[src/rtl/ladybird_fetch_unit.sv]
// ladybird_fetch_unit: multi-outstanding instruction fetch front end with FIFO.
// Define LADYBIRD_FETCH_PERF_EN to add saturating perf counter outputs.
module ladybird_fetch_unit #(
  parameter int XLEN            = 32,
  parameter int QUEUE_DEPTH     = 4,
  parameter int MAX_OUTSTANDING = 2
) (
  input  logic            clk,
  input  logic            nrst,
  input  logic            start,
  input  logic [XLEN-1:0] start_pc,
  input  logic            halt,
  input  logic            redirect_valid,
  input  logic [XLEN-1:0] redirect_pc,
  output logic [XLEN-1:0] mem_pc,
  output logic            mem_pc_valid,
  input  logic            mem_pc_ready,
  input  logic [XLEN-1:0] mem_inst,
  input  logic            mem_inst_valid,
  output logic            out_valid,
  input  logic            out_ready,
  output logic [XLEN-1:0] out_inst,
  output logic [XLEN-1:0] out_pc,
  output logic            idle
`ifdef LADYBIRD_FETCH_PERF_EN
  ,
  output logic [31:0]     perf_fetched,
  output logic [31:0]     perf_dropped,
  output logic [31:0]     perf_stall
`endif
);

  localparam int PW = $clog2(QUEUE_DEPTH);
  localparam int CW = $clog2(QUEUE_DEPTH + 1);
  localparam int OW = $clog2(MAX_OUTSTANDING + 1);

  typedef enum logic [1:0] {
    S_IDLE,
    S_RUN,
    S_HALT
  } state_t;

  state_t state, state_nxt;

  logic [XLEN-1:0] fetch_pc, next_pc;
  logic [XLEN-1:0] q_inst [QUEUE_DEPTH];
  logic [XLEN-1:0] q_pc [QUEUE_DEPTH];
  logic [PW-1:0]   rd_ptr, wr_ptr;
  logic [CW-1:0]   count;
  logic [OW-1:0]   outst, outst_nxt, drop_cnt;
  logic [CW:0]     used;
  logic [XLEN-1:0] redir_pc;
  logic            run, flush, issue;
  logic            drop, push, pop, clear;

  assign run      = (state == S_RUN);
  assign flush    = run & redirect_valid;
  assign redir_pc = redirect_pc & ~XLEN'(3);
  // In-flight fetches reserve a queue slot so a push can never overflow
  assign used     = {1'b0, count} + (CW+1)'(outst);

  assign mem_pc       = fetch_pc;
  assign mem_pc_valid = run & ~halt & ~redirect_valid
                      & (outst < OW'(MAX_OUTSTANDING))
                      & (used < (CW+1)'(QUEUE_DEPTH));
  assign issue        = mem_pc_valid & mem_pc_ready;

  assign drop = mem_inst_valid & (flush | (drop_cnt != '0));
  assign push = mem_inst_valid & ~drop;

  assign out_valid = (count != '0) & ~redirect_valid;
  assign pop       = out_valid & out_ready;
  assign out_inst  = q_inst[rd_ptr];
  assign out_pc    = q_pc[rd_ptr];

  assign outst_nxt = outst + OW'(issue) - OW'(mem_inst_valid);
  assign clear     = flush
                   | ((state == S_HALT) & (state_nxt == S_IDLE));
  assign idle      = (state == S_IDLE) & (count == '0)
                   & (outst == '0);

  always_comb begin
    state_nxt = state;
    unique case (state)
      S_IDLE:  if (start) state_nxt = S_RUN;
      S_RUN:   if (halt) state_nxt = S_HALT;
      S_HALT:  if (outst_nxt == '0) state_nxt = S_IDLE;
      default: state_nxt = S_IDLE;
    endcase
  end

  always_ff @(posedge clk or negedge nrst) begin
    if (!nrst) begin
      state    <= S_IDLE;
      fetch_pc <= '0;
      next_pc  <= '0;
      rd_ptr   <= '0;
      wr_ptr   <= '0;
      count    <= '0;
      outst    <= '0;
      drop_cnt <= '0;
      for (int i = 0; i < QUEUE_DEPTH; i++) begin
        q_inst[i] <= '0;
        q_pc[i]   <= '0;
      end
    end else begin
      state <= state_nxt;
      outst <= outst_nxt;
      if (state == S_IDLE && start) begin
        fetch_pc <= start_pc;
        next_pc  <= start_pc;
      end else if (flush) begin
        fetch_pc <= redir_pc;
        next_pc  <= redir_pc;
      end else begin
        if (issue) fetch_pc <= fetch_pc + XLEN'(4);
        if (push)  next_pc  <= next_pc + XLEN'(4);
      end
      // Everything still in flight at a redirect belongs to the old path
      if (flush)
        drop_cnt <= outst - OW'(mem_inst_valid);
      else if (mem_inst_valid && drop_cnt != '0)
        drop_cnt <= drop_cnt - OW'(1);
      if (clear) begin
        rd_ptr <= '0;
        wr_ptr <= '0;
        count  <= '0;
      end else begin
        if (push) begin
          q_inst[wr_ptr] <= mem_inst;
          q_pc[wr_ptr]   <= next_pc;
          wr_ptr         <= wr_ptr + PW'(1);
        end
        if (pop) rd_ptr <= rd_ptr + PW'(1);
        count <= count + CW'(push) - CW'(pop);
      end
    end
  end

  always_ff @(posedge clk) begin
    if (nrst)
      assert (!(push && !clear && count == CW'(QUEUE_DEPTH)));
  end

`ifdef LADYBIRD_FETCH_PERF_EN
  always_ff @(posedge clk or negedge nrst) begin
    if (!nrst) begin
      perf_fetched <= '0;
      perf_dropped <= '0;
      perf_stall   <= '0;
    end else begin
      if (push && perf_fetched != '1)
        perf_fetched <= perf_fetched + 32'd1;
      if (drop && perf_dropped != '1)
        perf_dropped <= perf_dropped + 32'd1;
      if (run && !out_valid && perf_stall != '1)
        perf_stall <= perf_stall + 32'd1;
    end
  end
`endif

endmodule

[config.mk]
export PLATFORM = ihp-sg13g2
export DESIGN_NAME = ladybird_fetch_unit
export DESIGN_NICKNAME = d
export VERILOG_FILES = /design/src/rtl/ladybird_fetch_unit.sv
export SDC_FILE = /design/constraint.sdc
export NUM_CORES = 1
export LEC_CHECK = 0
export BUFFER_PORTS_ARGS = -buffer_cell sg13g2_buf_2
export CELL_PAD_IN_SITES_DETAIL_PLACEMENT = 1
export CELL_PAD_IN_SITES_GLOBAL_PLACEMENT = 1
export CORE_MARGIN = 25
export CORE_UTILIZATION = 45
export DETAILED_ROUTE_END_ITERATION = 8
export PLACE_DENSITY_LB_ADDON = 0.1
export SLEW_MARGIN = 20
export SYNTH_ARGS = -nofsm -noshare
export SYNTH_HDL_FRONTEND = slang
export SYNTH_SLANG_ARGS = --single-unit
[constraint.sdc]
create_clock -name clk -period 1.2 [get_ports clk]
set_input_delay 0.12 -clock clk [delete_from_list [all_inputs] [get_ports clk]]
set_output_delay 0.12 -clock clk [all_outputs]
set_load 0.02 [all_outputs]
# After elaboration in Yosys (flattened, before gate mapping)
# Index checks and enable logic that the tools add are counted.
[classes]
n_addsub = 11
order_cmp = 5
eq_ne = 2
muxes = 27
n_bitwise = 21
n_reduce_logical = 16
[ops]
columns = ["operator", "n"]
rows = [
  ["$mux 32", 11],
  ["$bwmux 128", 2],
  ["$bmux 32 s2", 2],
  ["$add 32x3->32 const B", 2],
  ["$demux 32 s2", 1],
  ["$mux 2", 9],
  ["$and 1x1->1", 13],
  ["$reduce_bool 3->1", 3],
  ["$logic_not 2->1", 4],
  ["$reduce_bool 2->1", 4],
  ["$ge 3x3->1 const B", 2],
  ["$not 2->3", 2],
  ["$pmux 2 s3", 1],
  ["$add 2x1->2 const B", 2],
  ["$add 3x2->4", 1],
  ["$lt 4x3->1 const B", 1],
  ["$not 1->1", 4],
  ["$sub 2x1->2", 2],
  ["$add 3x1->3", 1],
  ["$logic_and 1x1->1", 3],
  ["$logic_not 3->1", 1],
  ["$lt 3x1->1 const B", 1],
  ["$mux 3", 1],
  ["$sub 3x1->3", 1],
  ["7 further kinds", 8],
]
[totals]
regBits = 333
output_inout_bits = 99
elab_cells = 98

# Depth between registers and ports, before layout
# Gate-level depths: netlist of run 1.
[logic_depth]
word_depth = 16
ltp_mapped = 10
mapped_depth_nobuf = 5

# Least setup slack after synthesis of run 1
# No wires, ideal clock.
[synth_timing]
path_type = "register -> register"
startpoint = "reg fetch_pc[11], in the netlist mem_pc[11]"
endpoint = "reg fetch_pc[26], in the netlist mem_pc[26]"
setup_ps = 139
arrival_time_ps = 1197
t_required_ps = 1061
setup_slack_ps = -135
path_stages_with_launch = 9
path_buffers = 3
period_less_slack_ps = 1335
cell_sequence = "dfrbpq_1 > nand4_1 > nor4_2 > buf_8 > and2_1 > buf_4 > buf_8 > nand3_1 > a221oi_1"
[synth_between]
elab_chain_cells = 4
[synth_rtl]
columns = ["item", "line", "source"]
rows = [
  ["from (decl)", "45", "logic [XLEN-1:0] fetch_pc, next_pc;"],
  ["from (signal assigned)", "110", "fetch_pc <= start_pc;"],
  ["from (signal assigned)", "113", "fetch_pc <= redir_pc;"],
  ["from (signal assigned)", "116", "if (issue) fetch_pc <= fetch_pc + XLEN'(4);"],
  ["$add 32x3->32", "116", ""],
  ["$mux 32", "116", ""],
  ["$mux 32", "112", "end else if (flush) begin"],
  ["$mux 32", "109", "if (state == S_IDLE && start) begin"],
]
# No other way between the ends. The select of a mux whose other input is x is not followed.
# A chain may end at the register's enable or synchronous reset.

# Worst setup path after layout of run 1
[layout_timing]
startpoint = "reg state[1]"
endpoint = "reg fetch_pc[25], in the netlist mem_pc[25]"
[layout_between]
elab_chain_cells = 7
word_cells_on_any_way = 12
classes_between = "eq/ne (1); mux (2); bitwise (6); reduce/logical (3)"
[layout_rtl]
columns = ["item", "line", "source"]
rows = [
  ["from (decl)", "43", "state_t state, state_nxt;"],
  ["from (signal assigned)", "107", "state <= state_nxt;"],
  ["$eq 2x1->1", "56", "assign run = (state == S_RUN);"],
  ["$and 1x1->1 (2 in series)", "63", "assign mem_pc_valid = run & ~halt & ~redirect_valid"],
  ["$and 1x1->1", "64", "& (outst < OW'(MAX_OUTSTANDING))"],
  ["$and 1x1->1", "65", "& (used < (CW+1)'(QUEUE_DEPTH));"],
  ["$and 1x1->1", "66", "assign issue = mem_pc_valid & mem_pc_ready;"],
  ["$reduce_bool 3->1 (no line)", "--", ""],
]
# Several ways; a longest one is shown, not always the timed one.

==> flow_summary.yaml, run 1 <==
timing:
  setup_ws_ps: -223
  max_freq_mhz: 703
  final_hold_viol_count: 0
  drv_fanout: 0
  clock_skew_ps: 15.7
  grt_setup_unrepaired: "true"
  period_share_pct: 119
  worst_pin_slew_ps: 277
  maxSlewViolCount: 0
  slew_headroom_pct: 88.9
  period_minus_slack_ps: 1420
  setup_viol: 381
  finalHoldWorstSlack_ps: 41.4
logic_synthesis:
  syn_area_um2: 30100
  yosys-top-cells-area: "dfrbpq_1 (54%), mux2_1 (16%), mux4_1 (8.1%)"
  yosysMostFrequentCell: "dfrbpq_1"
  ys_seq_elements: 331
  yosysSeqAreaShare_pct: 53.9
  ys.flop_type: "dfrbpq_1"
  syn_inst: 1303
  post_synth_num_cell_types: 34
  syn_nets: 1407
  ys_top_cells_by_count: "dfrbpq_1 (331), mux2_1 (261), a22oi_1 (66)"
  synth_top_area_share_pct: 53.9
  yosys_warnings: 1
  synth_area_leader_cell: "dfrbpq_1"
  syn_area_per_cell_um2: 23.1
power_and_ir_drop:
  clkPwrFrac_pct: 17.6
  ir_worst_vdd_v: 0.0131
  power.density_nw_per_um2: 1340
  power.internal_w: 0.0417
  combPwrFrac_pct: 39.8
  seqPwrFrac_pct: 42.6
  p_sw_w: 0.0140
  switching_share_pct: 25.1
  power.leakage_nw: 1820
clocking:
  insertion_delay_ps: 330
  cts_max_path_buffers: 3
  htreeDepth: 3
  numClockSinks: 331
  clock-root-buffer: "buf_8"
  cts_buffers: 51
  clk_pin_slew_worst_paths_ps: 30
  cts_tree: "built"
grt:
  grt-ovfl-total: 0
  antenna_found_initial: 0
  grt_max_degree: 9
  grt_pass1_vias: 13877
  grt_pass1_wl_mm: 105
  grt_util_all_layers_pct: 9.47
worst_setup_path:
  end_kind: "register"
  rrSetupSlack_ps: -220
  reg2reg_depth: 10
  startpoint: "state[1]"
  critical_path_class: "reg -> reg"
  cp_slowest_cell: "nor4_2"
  timing.critical_path.arrival_ps: 1630
  required_ps: 1410
  r2r-start: "state[1]"
  crit_path_start_kind: "register"
  critPathMaxStageDelay_ps: 210
  critPathCapture: "mem_pc[25]"
  cp_num_buf_inv: 5
  r2r_end: "mem_pc[25]"
  worstPathMaxFanout: 7
  critical_path_depth: 10
  crit_top_cell: "buf_8"
  path_cells: "buf_8 -> or3_1 -> nor4_2 -> buf_8 -> buf_16 -> a21oi_2 -> buf_8 -> buf_8 -> a22oi_1 -> and3_1"
  crit_family: "buffers and inverters"
status:
  violations: "negative setup slack"
  status: "complete, but fails checks"
route:
  vias_per_cell: 6.45
  routed_wl_mm: 70.0
  vias: 12396
  drt-initial-drc-count: 471
  postRouteAntennaNets: 0
  drt_pass1_iterations: 4
  drc: 0
  wl_per_cell_um: 36.4
floorplan:
  dieArea_um2: 95200
  io_pins: 203
  die_x_um: 309
  die_h_um: 309
  core.rowCount: 68
  taps: 0
  start_util_pct: 45.4
  core_um2: 66300
cells_and_area:
  antenna_cells: 0
  area_growth_pct: 38.7
  fin_util_pct: 63.0
  drive_gt1_share_pct: 28.6
  stdcell_count: 1922
  nets: 2021
min_path:
  worstHoldPathType: "in -> reg"
placement:
  dp_hpwl_mm: 52.0
  gp_congestion: 0.539
  io_buffers: 200
  placed_cells: 1758
job:
  maxCapViolations: 0
-- area by class of cell --
cell class | instances | area [µm²]
timing repair buffer | 693 | 10700
fill | 3518 | 24500
inverter | 54 | 296
sequential | 331 | 16200
multi-input combinational | 786 | 12100
clock buffer | 58 | 2430
-- per-stage QoR --
| step | area (µm²) | setup slack, ps | power, W | setup TNS (ps) |
|---|---|---|---|---|
| 5_1_grt | 41700 | -306 | 0.0580 | -79020 |
| 2_1_floorplan | 30300 | -80.0 | 0.0347 | -8590 |
| 6_report | 41700 | -223 | 0.0557 | -42120 |
| 3_3_place_gp | 34600 | -218 | 0.0407 | -33610 |
| 3_5_place_dp | 34600 | -288 | 0.0411 | -47080 |
| 4_1_cts | 40700 | -192 | 0.0546 | -42530 |
-- power by group through the flow --
stage / clock [W] / combinational (W) / sequential [W]
floorplan: 0 / 0.0114 / 0.0233
global placement: 0 / 0.0170 / 0.0237
detailed placement: 0 / 0.0174 / 0.0238
CTS: 0.00988 / 0.0210 / 0.0237
global route: 0.0103 / 0.0236 / 0.0241
finish: 0.00980 / 0.0222 / 0.0237
-- metal layers --
layer | global-route usage [%] | vias to the layer above | wire [µm]
Metal1 | - | 6330 | -
Metal2 | 22.5 | 5974 | 37200
Metal3 | 16.0 | 92 | 32400
Metal4 | 0.0226 | 0 | 410
Metal5 | 0 | - | 0
-- worst min path at each step --
stage / slack (ps) / cells past startpoint / startpoint / end
2_1_floorplan: 220 / 0 / nrst / count[0]
3_3_place_gp: 310 / 2 / next_pc[9] / next_pc[9]
3_5_place_dp: 300 / 2 / next_pc[9] / next_pc[9]
4_1_cts: 0.3 / 2 / mem_inst[11] / q_inst[107]
5_1_grt: 10 / 3 / halt / state[0]
6_report: 40 / 3 / halt / state[0]
-- kinds of logic (layout without fill, tap and decap cells) --
logic type / Yosys count / count (layout) / share of synthesized area [%]
AO/OA/AOI/OAI: 184 / 184 / 6.66
XOR/XNOR: 13 / 13 / 0.628
buffers and inverters: 186 / 805 / 6.57
AND/OR/NAND/NOR: 264 / 264 / 8.36
flip-flops: 331 / 331 / 53.9
multiplexers: 325 / 325 / 23.9
-- state kept, by name, indices dropped and copies added, names as in the netlist --
| register | cells |
|---|---|
| wr_ptr | 2 |
| next_pc | 31 |
| outst | 2 |
| drop_cnt | 2 |
| state | 2 |
| q_pc | 128 |
| rd_ptr | 2 |
| count | 3 |
| mem_pc | 31 |
| q_inst | 128 |
-- layout by cell type (no fill, tap or decap), types with 6 or more instances in the layout --
cell type and count:
a21o_1 42, a21oi_1 17, a21oi_2 6, a221oi_1 11, a22oi_1 66, and2_1 17, and3_1 10, and4_1 10
buf_1 222, buf_16 133, buf_2 236, buf_4 20, buf_8 105, dfrbpq_1 324, dfrbpq_2 7, dlygate4sd3_1 35
inv_1 53, mux2_1 261, mux4_1 64, nand2_1 40, nand2_2 9, nand2b_1 8, nand3_1 46, nand3b_1 12
nand4_1 20, nor2_1 36, nor2_2 7, nor2b_1 8, nor3_1 6, nor4_2 10, o21ai_1 41, xnor2_1 9
-- worst min-delay path, delay by kind of cell --
family / cells / cell delay [ps]
compound gates: 1 / 60
buf+inv: 1 / 60
simple gates: 1 / 100
-- timing repair --
action                     CTS  global route
pin swaps                   70            50
setup endpoints to repair  385           392
hold endpoints to repair   108             2
cloned                       0             0
resized for setup          229            93
hold buffers                34             1
setup buffers               48            33
No activity file was read; power rests on OpenSTA's default activity.
==> run 2: changes to the inputs <==
--- a/config.mk
+++ b/config.mk
@@ -5,12 +5,12 @@
 export SDC_FILE = /design/constraint.sdc
 export NUM_CORES = 1
 export LEC_CHECK = 0
-export BUFFER_PORTS_ARGS = -buffer_cell sg13g2_buf_2
 export CELL_PAD_IN_SITES_DETAIL_PLACEMENT = 1
 export CELL_PAD_IN_SITES_GLOBAL_PLACEMENT = 1
 export CORE_MARGIN = 25
-export CORE_UTILIZATION = 45
+export CORE_UTILIZATION = 48
 export DETAILED_ROUTE_END_ITERATION = 8
+export DONT_BUFFER_PORTS = 1
 export PLACE_DENSITY_LB_ADDON = 0.1
 export SLEW_MARGIN = 20
 export SYNTH_ARGS = -nofsm -noshare
==> flow_summary.yaml, run 2 (synthesized netlist as in run 1, its figures left out) <==
timing:
  drv_fanout: 0
  finalHoldWorstSlack_ps: -42.6
  slew_headroom_pct: 68.0
  tns_ps: -19860
  worst_pin_slew_ps: 802
  maxSlewViolCount: 0
  period_share_pct: 111
  period_minus_slack_ps: 1330
  final_hold_viol_count: 8
  setup_ws_ps: -129
  setup_viol: 333
  grt_setup_unrepaired: "true"
  max_freq_mhz: 752
  clock_skew_ps: 16.0
grt:
  grt_use_metal4_pct: 0
  grt_pass1_vias: 12859
  antenna_found_initial: 0
  grt_max_degree: 332
  grt_pass1_wl_mm: 96.7
  grt-ovfl-total: 0
  grt_use_metal2_pct: 21.7
  grt.busiest_layer: "Metal2"
  grt_util_metal3_pct: 15.5
  grt_util_all_layers_pct: 9.16
worst_setup_path:
  critical_path_class: "reg -> reg"
  cp_slowest_cell: "dfrbpq_2"
  worstPathMaxFanout: 8
  reg2reg_depth: 8
  path_cells: "nand4_1 -> buf_2 -> nor4_2 -> buf_4 -> and2_2 -> buf_8 -> nand3_1 -> a221oi_1"
  timing.critical_path.arrival_ps: 1520
  rrSetupSlack_ps: -130
  end_kind: "register"
  critPathMaxStageDelay_ps: 190
  r2r-start: "mem_pc[7]"
  r2r_end: "mem_pc[26]"
  crit_path_start_kind: "register"
  required_ps: 1390
power_and_ir_drop:
  clkPwrFrac_pct: 18.7
  power.leakage_nw: 1690
  ir_worst_vdd_v: 0.0167
  seqPwrFrac_pct: 45.3
  switching_share_pct: 24.8
  power.internal_w: 0.0394
  power.density_nw_per_um2: 1370
  combPwrFrac_pct: 36.0
  p_sw_w: 0.0130
route:
  routed_wl_mm: 64.7
  vias: 11380
  drt-initial-drc-count: 595
  vias_per_cell: 6.90
  drt_pass1_iterations: 4
  wl_per_cell_um: 39.2
  drc: 0
  postRouteAntennaNets: 0
cells_and_area:
  area_growth_pct: 27.5
  final_cell_mix: "dfrbpq_1 (321), mux2_1 (261), buf_1 (178)"
  antenna_cells: 0
  layout_commonest_cell: "dfrbpq_1"
  fin_util_pct: 62.5
  reg.largest.list: "q_inst x128, q_pc x128"
  drive_gt1_share_pct: 19.2
  stdcell_count: 1650
  nets: 1749
  fin_area_um2: 38300
floorplan:
  start_util_pct: 49.0
  die_x_um: 300
  die_h_um: 300
  dieArea_um2: 90200
  core.rowCount: 65
  taps: 0
  core_um2: 61300
  io_pins: 203
job:
  maxCapViolations: 0
status:
  status: "complete, but fails checks"
  violations: "negative hold slack, negative setup slack"
clocking:
  clock-root-buffer: "buf_8"
  insertion_delay_ps: 330
  cts_tree: "built"
  clk_pin_slew_worst_paths_ps: 30
  numClockSinks: 331
  cts_max_path_buffers: 3
  cts_buffers: 51
  htreeDepth: 3
placement:
  dp_hpwl_mm: 46.0
  placed_area_um2: 32300
  io_buffers: 0
  placed_cells: 1477
  gp_congestion: 0.545
min_path:
  worstHoldPathType: "in -> async"
[run 2: worst max path at each step]
stage | start | end | slack, ps
2_1_floorplan | mem_pc[13] | mem_pc[26] | -80
3_3_place_gp | state[0] | next_pc[13] | -140
3_5_place_dp | state[1] | next_pc[20] | -160
4_1_cts | state[1] | q_inst[9] | -120
5_1_grt | nrst | q_pc[123] | -250
6_report | mem_pc[7] | mem_pc[26] | -130
[run 2: per-stage QoR]
stage / total power [W] / setup slack [ps]
3_5_place_dp: 0.0395 / -159
2_1_floorplan: 0.0347 / -80.0
6_report: 0.0524 / -129
3_3_place_gp: 0.0391 / -136
4_1_cts: 0.0518 / -123
5_1_grt: 0.0547 / -252
[run 2: repair_timing]
action / 4_1_cts / 5_1_grt
resized for setup: 148 / 94
setup endpoints to repair: 380 / 392
endpoints found under the hold margin: 135 / 2
hold buffers: 39 / 1
pin swaps: 61 / 62
setup buffers: 54 / 39
[run 2: area by class of cell]
type | instances | area (µm²)
fill | 3224 | 23000
clock buffer | 58 | 2430
inverter | 54 | 294
timing repair buffer | 421 | 7320
multi-input combinational | 786 | 12100
sequential | 331 | 16200
[run 2: critical path: cells and delay by family (launching register included)]
family,cells,cell delay (ps)
simple gates,4,500
flops,1,190
compound gates,1,140
buf+inv,3,370
[run 2: power groups by stage]
stage          Sequential (W)  Clock [W]  Combinational (W)
2_1_floorplan          0.0233          0             0.0114
4_1_cts                0.0237    0.00985             0.0182
3_5_place_dp           0.0238          0             0.0157
5_1_grt                0.0242     0.0103             0.0202
6_report               0.0237    0.00979             0.0189
3_3_place_gp           0.0237          0             0.0154
[run 2: routing by layer]
metal	share of wire [%]	routed length, µm
Metal4	0.99	638
Metal3	46	29900
Metal2	53	34100
Metal5	0	0
==> run 3: changes to the inputs <==
--- a/config.mk
+++ b/config.mk
@@ -16,3 +16,4 @@
 export SYNTH_ARGS = -nofsm -noshare
 export SYNTH_HDL_FRONTEND = slang
 export SYNTH_SLANG_ARGS = --single-unit
+export TNS_END_PERCENT = 30
==> constraint.sdc (replaced) <==
create_clock -name clk -period 1.2 [get_ports clk]
set_input_delay 0.12 -clock clk [delete_from_list [all_inputs] [get_ports clk]]
set_output_delay 0.12 -clock clk [all_outputs]
set_load 0.005 [all_outputs]
==> flow_summary.yaml, run 3 (synthesized netlist as in run 1, its figures left out) <==
placement:
  io_buffers: 0
  gp_congestion: 0.551
  placed_cells: 1479
  dp_hpwl_mm: 45.7
timing:
  max_freq_mhz: 734
  tns_ps: -29340
  maxSlewViolCount: 0
  clock_skew_ps: 10.2
  period_minus_slack_ps: 1360
  final_hold_viol_count: 27
  slew_headroom_pct: 69.2
  setup_viol: 317
  grt_setup_unrepaired: "true"
  period_share_pct: 114
  worst_pin_slew_ps: 772
  drv_fanout: 0
  finalHoldWorstSlack_ps: -72.2
  setup_ws_ps: -163
worst_setup_path:
  timing.critical_path.arrival_ps: 1570
  crit_top_cell: "buf_1"
  reg2reg_depth: 16
  cp_slowest_cell: "dfrbpq_2"
  critPathMaxStageDelay_ps: 200
  path_cells: "buf_8 -> nand2b_2 -> buf_1 -> buf_1 -> buf_1 -> buf_2 -> buf_2 -> buf_1 -> buf_1 -> buf_1 -> buf_1 -> buf_1 -> buf_1 -> buf_1 -> buf_2 -> a21oi_2"
  worstPathMaxFanout: 6
  required_ps: 1400
  crit_path_start_kind: "register"
  end_kind: "register"
  critical_path_class: "reg -> reg"
floorplan:
  start_util_pct: 49.0
  die_x_um: 300
  core_um2: 61300
  die_h_um: 300
  io_pins: 203
  taps: 0
  dieArea_um2: 90200
  core.rowCount: 65
cells_and_area:
  final_cell_mix: "dfrbpq_1 (325), mux2_1 (261), buf_1 (184)"
  drive_gt1_share_pct: 16.9
  antenna_cells: 0
  reg.largest.list: "q_inst x128, q_pc x128"
  fillers: 3323
  area_growth_pct: 23.0
  seq_area_um2: 16200
  layout_commonest_cell: "dfrbpq_1"
  fin_util_pct: 60.3
  multi_input_area_um2: 12000
  nets: 1723
  stdcell_count: 1624
route:
  vias: 11215
  dr_wl_metal3_mm: 29.7
  metal2_length_mm: 32.7
  wl_per_cell_um: 38.8
  routed_wl_mm: 63.0
  postRouteAntennaNets: 0
  top_layer: "Metal4"
  drc: 0
  vias_per_cell: 6.91
  drt-initial-drc-count: 593
  drt_pass1_iterations: 4
  dr_wl_metal4_um: 643
status:
  status: "complete, but fails checks"
  violations: "negative hold slack, negative setup slack"
clocking:
  cts_tree: "built"
  cts_buffers: 51
  cts_max_path_buffers: 3
  htreeDepth: 3
  numClockSinks: 331
  clk_pin_slew_worst_paths_ps: 30
  insertion_delay_ps: 320
  clock-root-buffer: "buf_8"
min_path:
  worstHoldPathType: "in -> async"
grt:
  antenna_found_initial: 0
  grt-ovfl-total: 0
  grt_pass1_vias: 12613
  grt_max_degree: 332
  grt_util_all_layers_pct: 9.06
  grt_pass1_wl_mm: 95.3
power_and_ir_drop:
  power.density_nw_per_um2: 1340
  ir_worst_vdd_v: 0.0134
  power.leakage_nw: 1730
job:
  maxCapViolations: 0
-- run 3: final timing paths --
path,startpoint,end,slack (ps)
min reg2reg,q_pc[99],q_pc[99],310
min in group clk,mem_pc_ready,mem_pc[10],20
max in group asynchronous,nrst,next_pc[30],700
max,state[0],state[0],-160
min,nrst,mem_pc[8],-70
max reg2reg,state[0],state[0],-160
-- run 3: timing repair --
action,CTS,global route
endpoints found under the hold margin,135,0
endpoints found under the setup margin,383,391
cloned,0,0
pin swaps,54,12
setup buffers,42,10
gates resized for setup,123,50
hold buffers,37,0
-- run 3: area by class of cell --
class                      count  share of cell area [%]
sequential                   331                    43.9
multi-input combinational    786                    32.5
timing repair buffer         395                    16.3
clock buffer                  58                    6.58
inverter                      54                   0.795
-- run 3: metal layers --
layer	global-route usage (%)	up-vias
Metal1	-	5719
Metal2	21.3	5384
Metal3	15.4	112
Metal4	0.0381	0
Metal5	0	-
-- run 3: report_power, final --
group,total (W),internal [W],switching [W]
sequential,0.0236,0.0219,0.00178
clock,0.00974,0.00645,0.00329
combinational,0.0162,0.00977,0.00639
total,0.0495,0.0381,0.0115
-- run 3: metrics by stage --
step	hold slack (ps)	area (µm²)	setup slack [ps]	power [W]
after floorplan	217	30200	-67.4	0.0334
after global placement	251	32000	-209	0.0377
after detailed placement	253	32000	-235	0.0381
after CTS	4.49	36500	-163	0.0494
after global routing	7.59	37000	-277	0.0518
final	-72.2	37000	-163	0.0495
-- run 3: critical path: cells and delay by family (launching register included) --
family          cells  cell delay, ps
flops               1             200
buf+inv            14             940
simple gates        1              50
compound gates      1              50
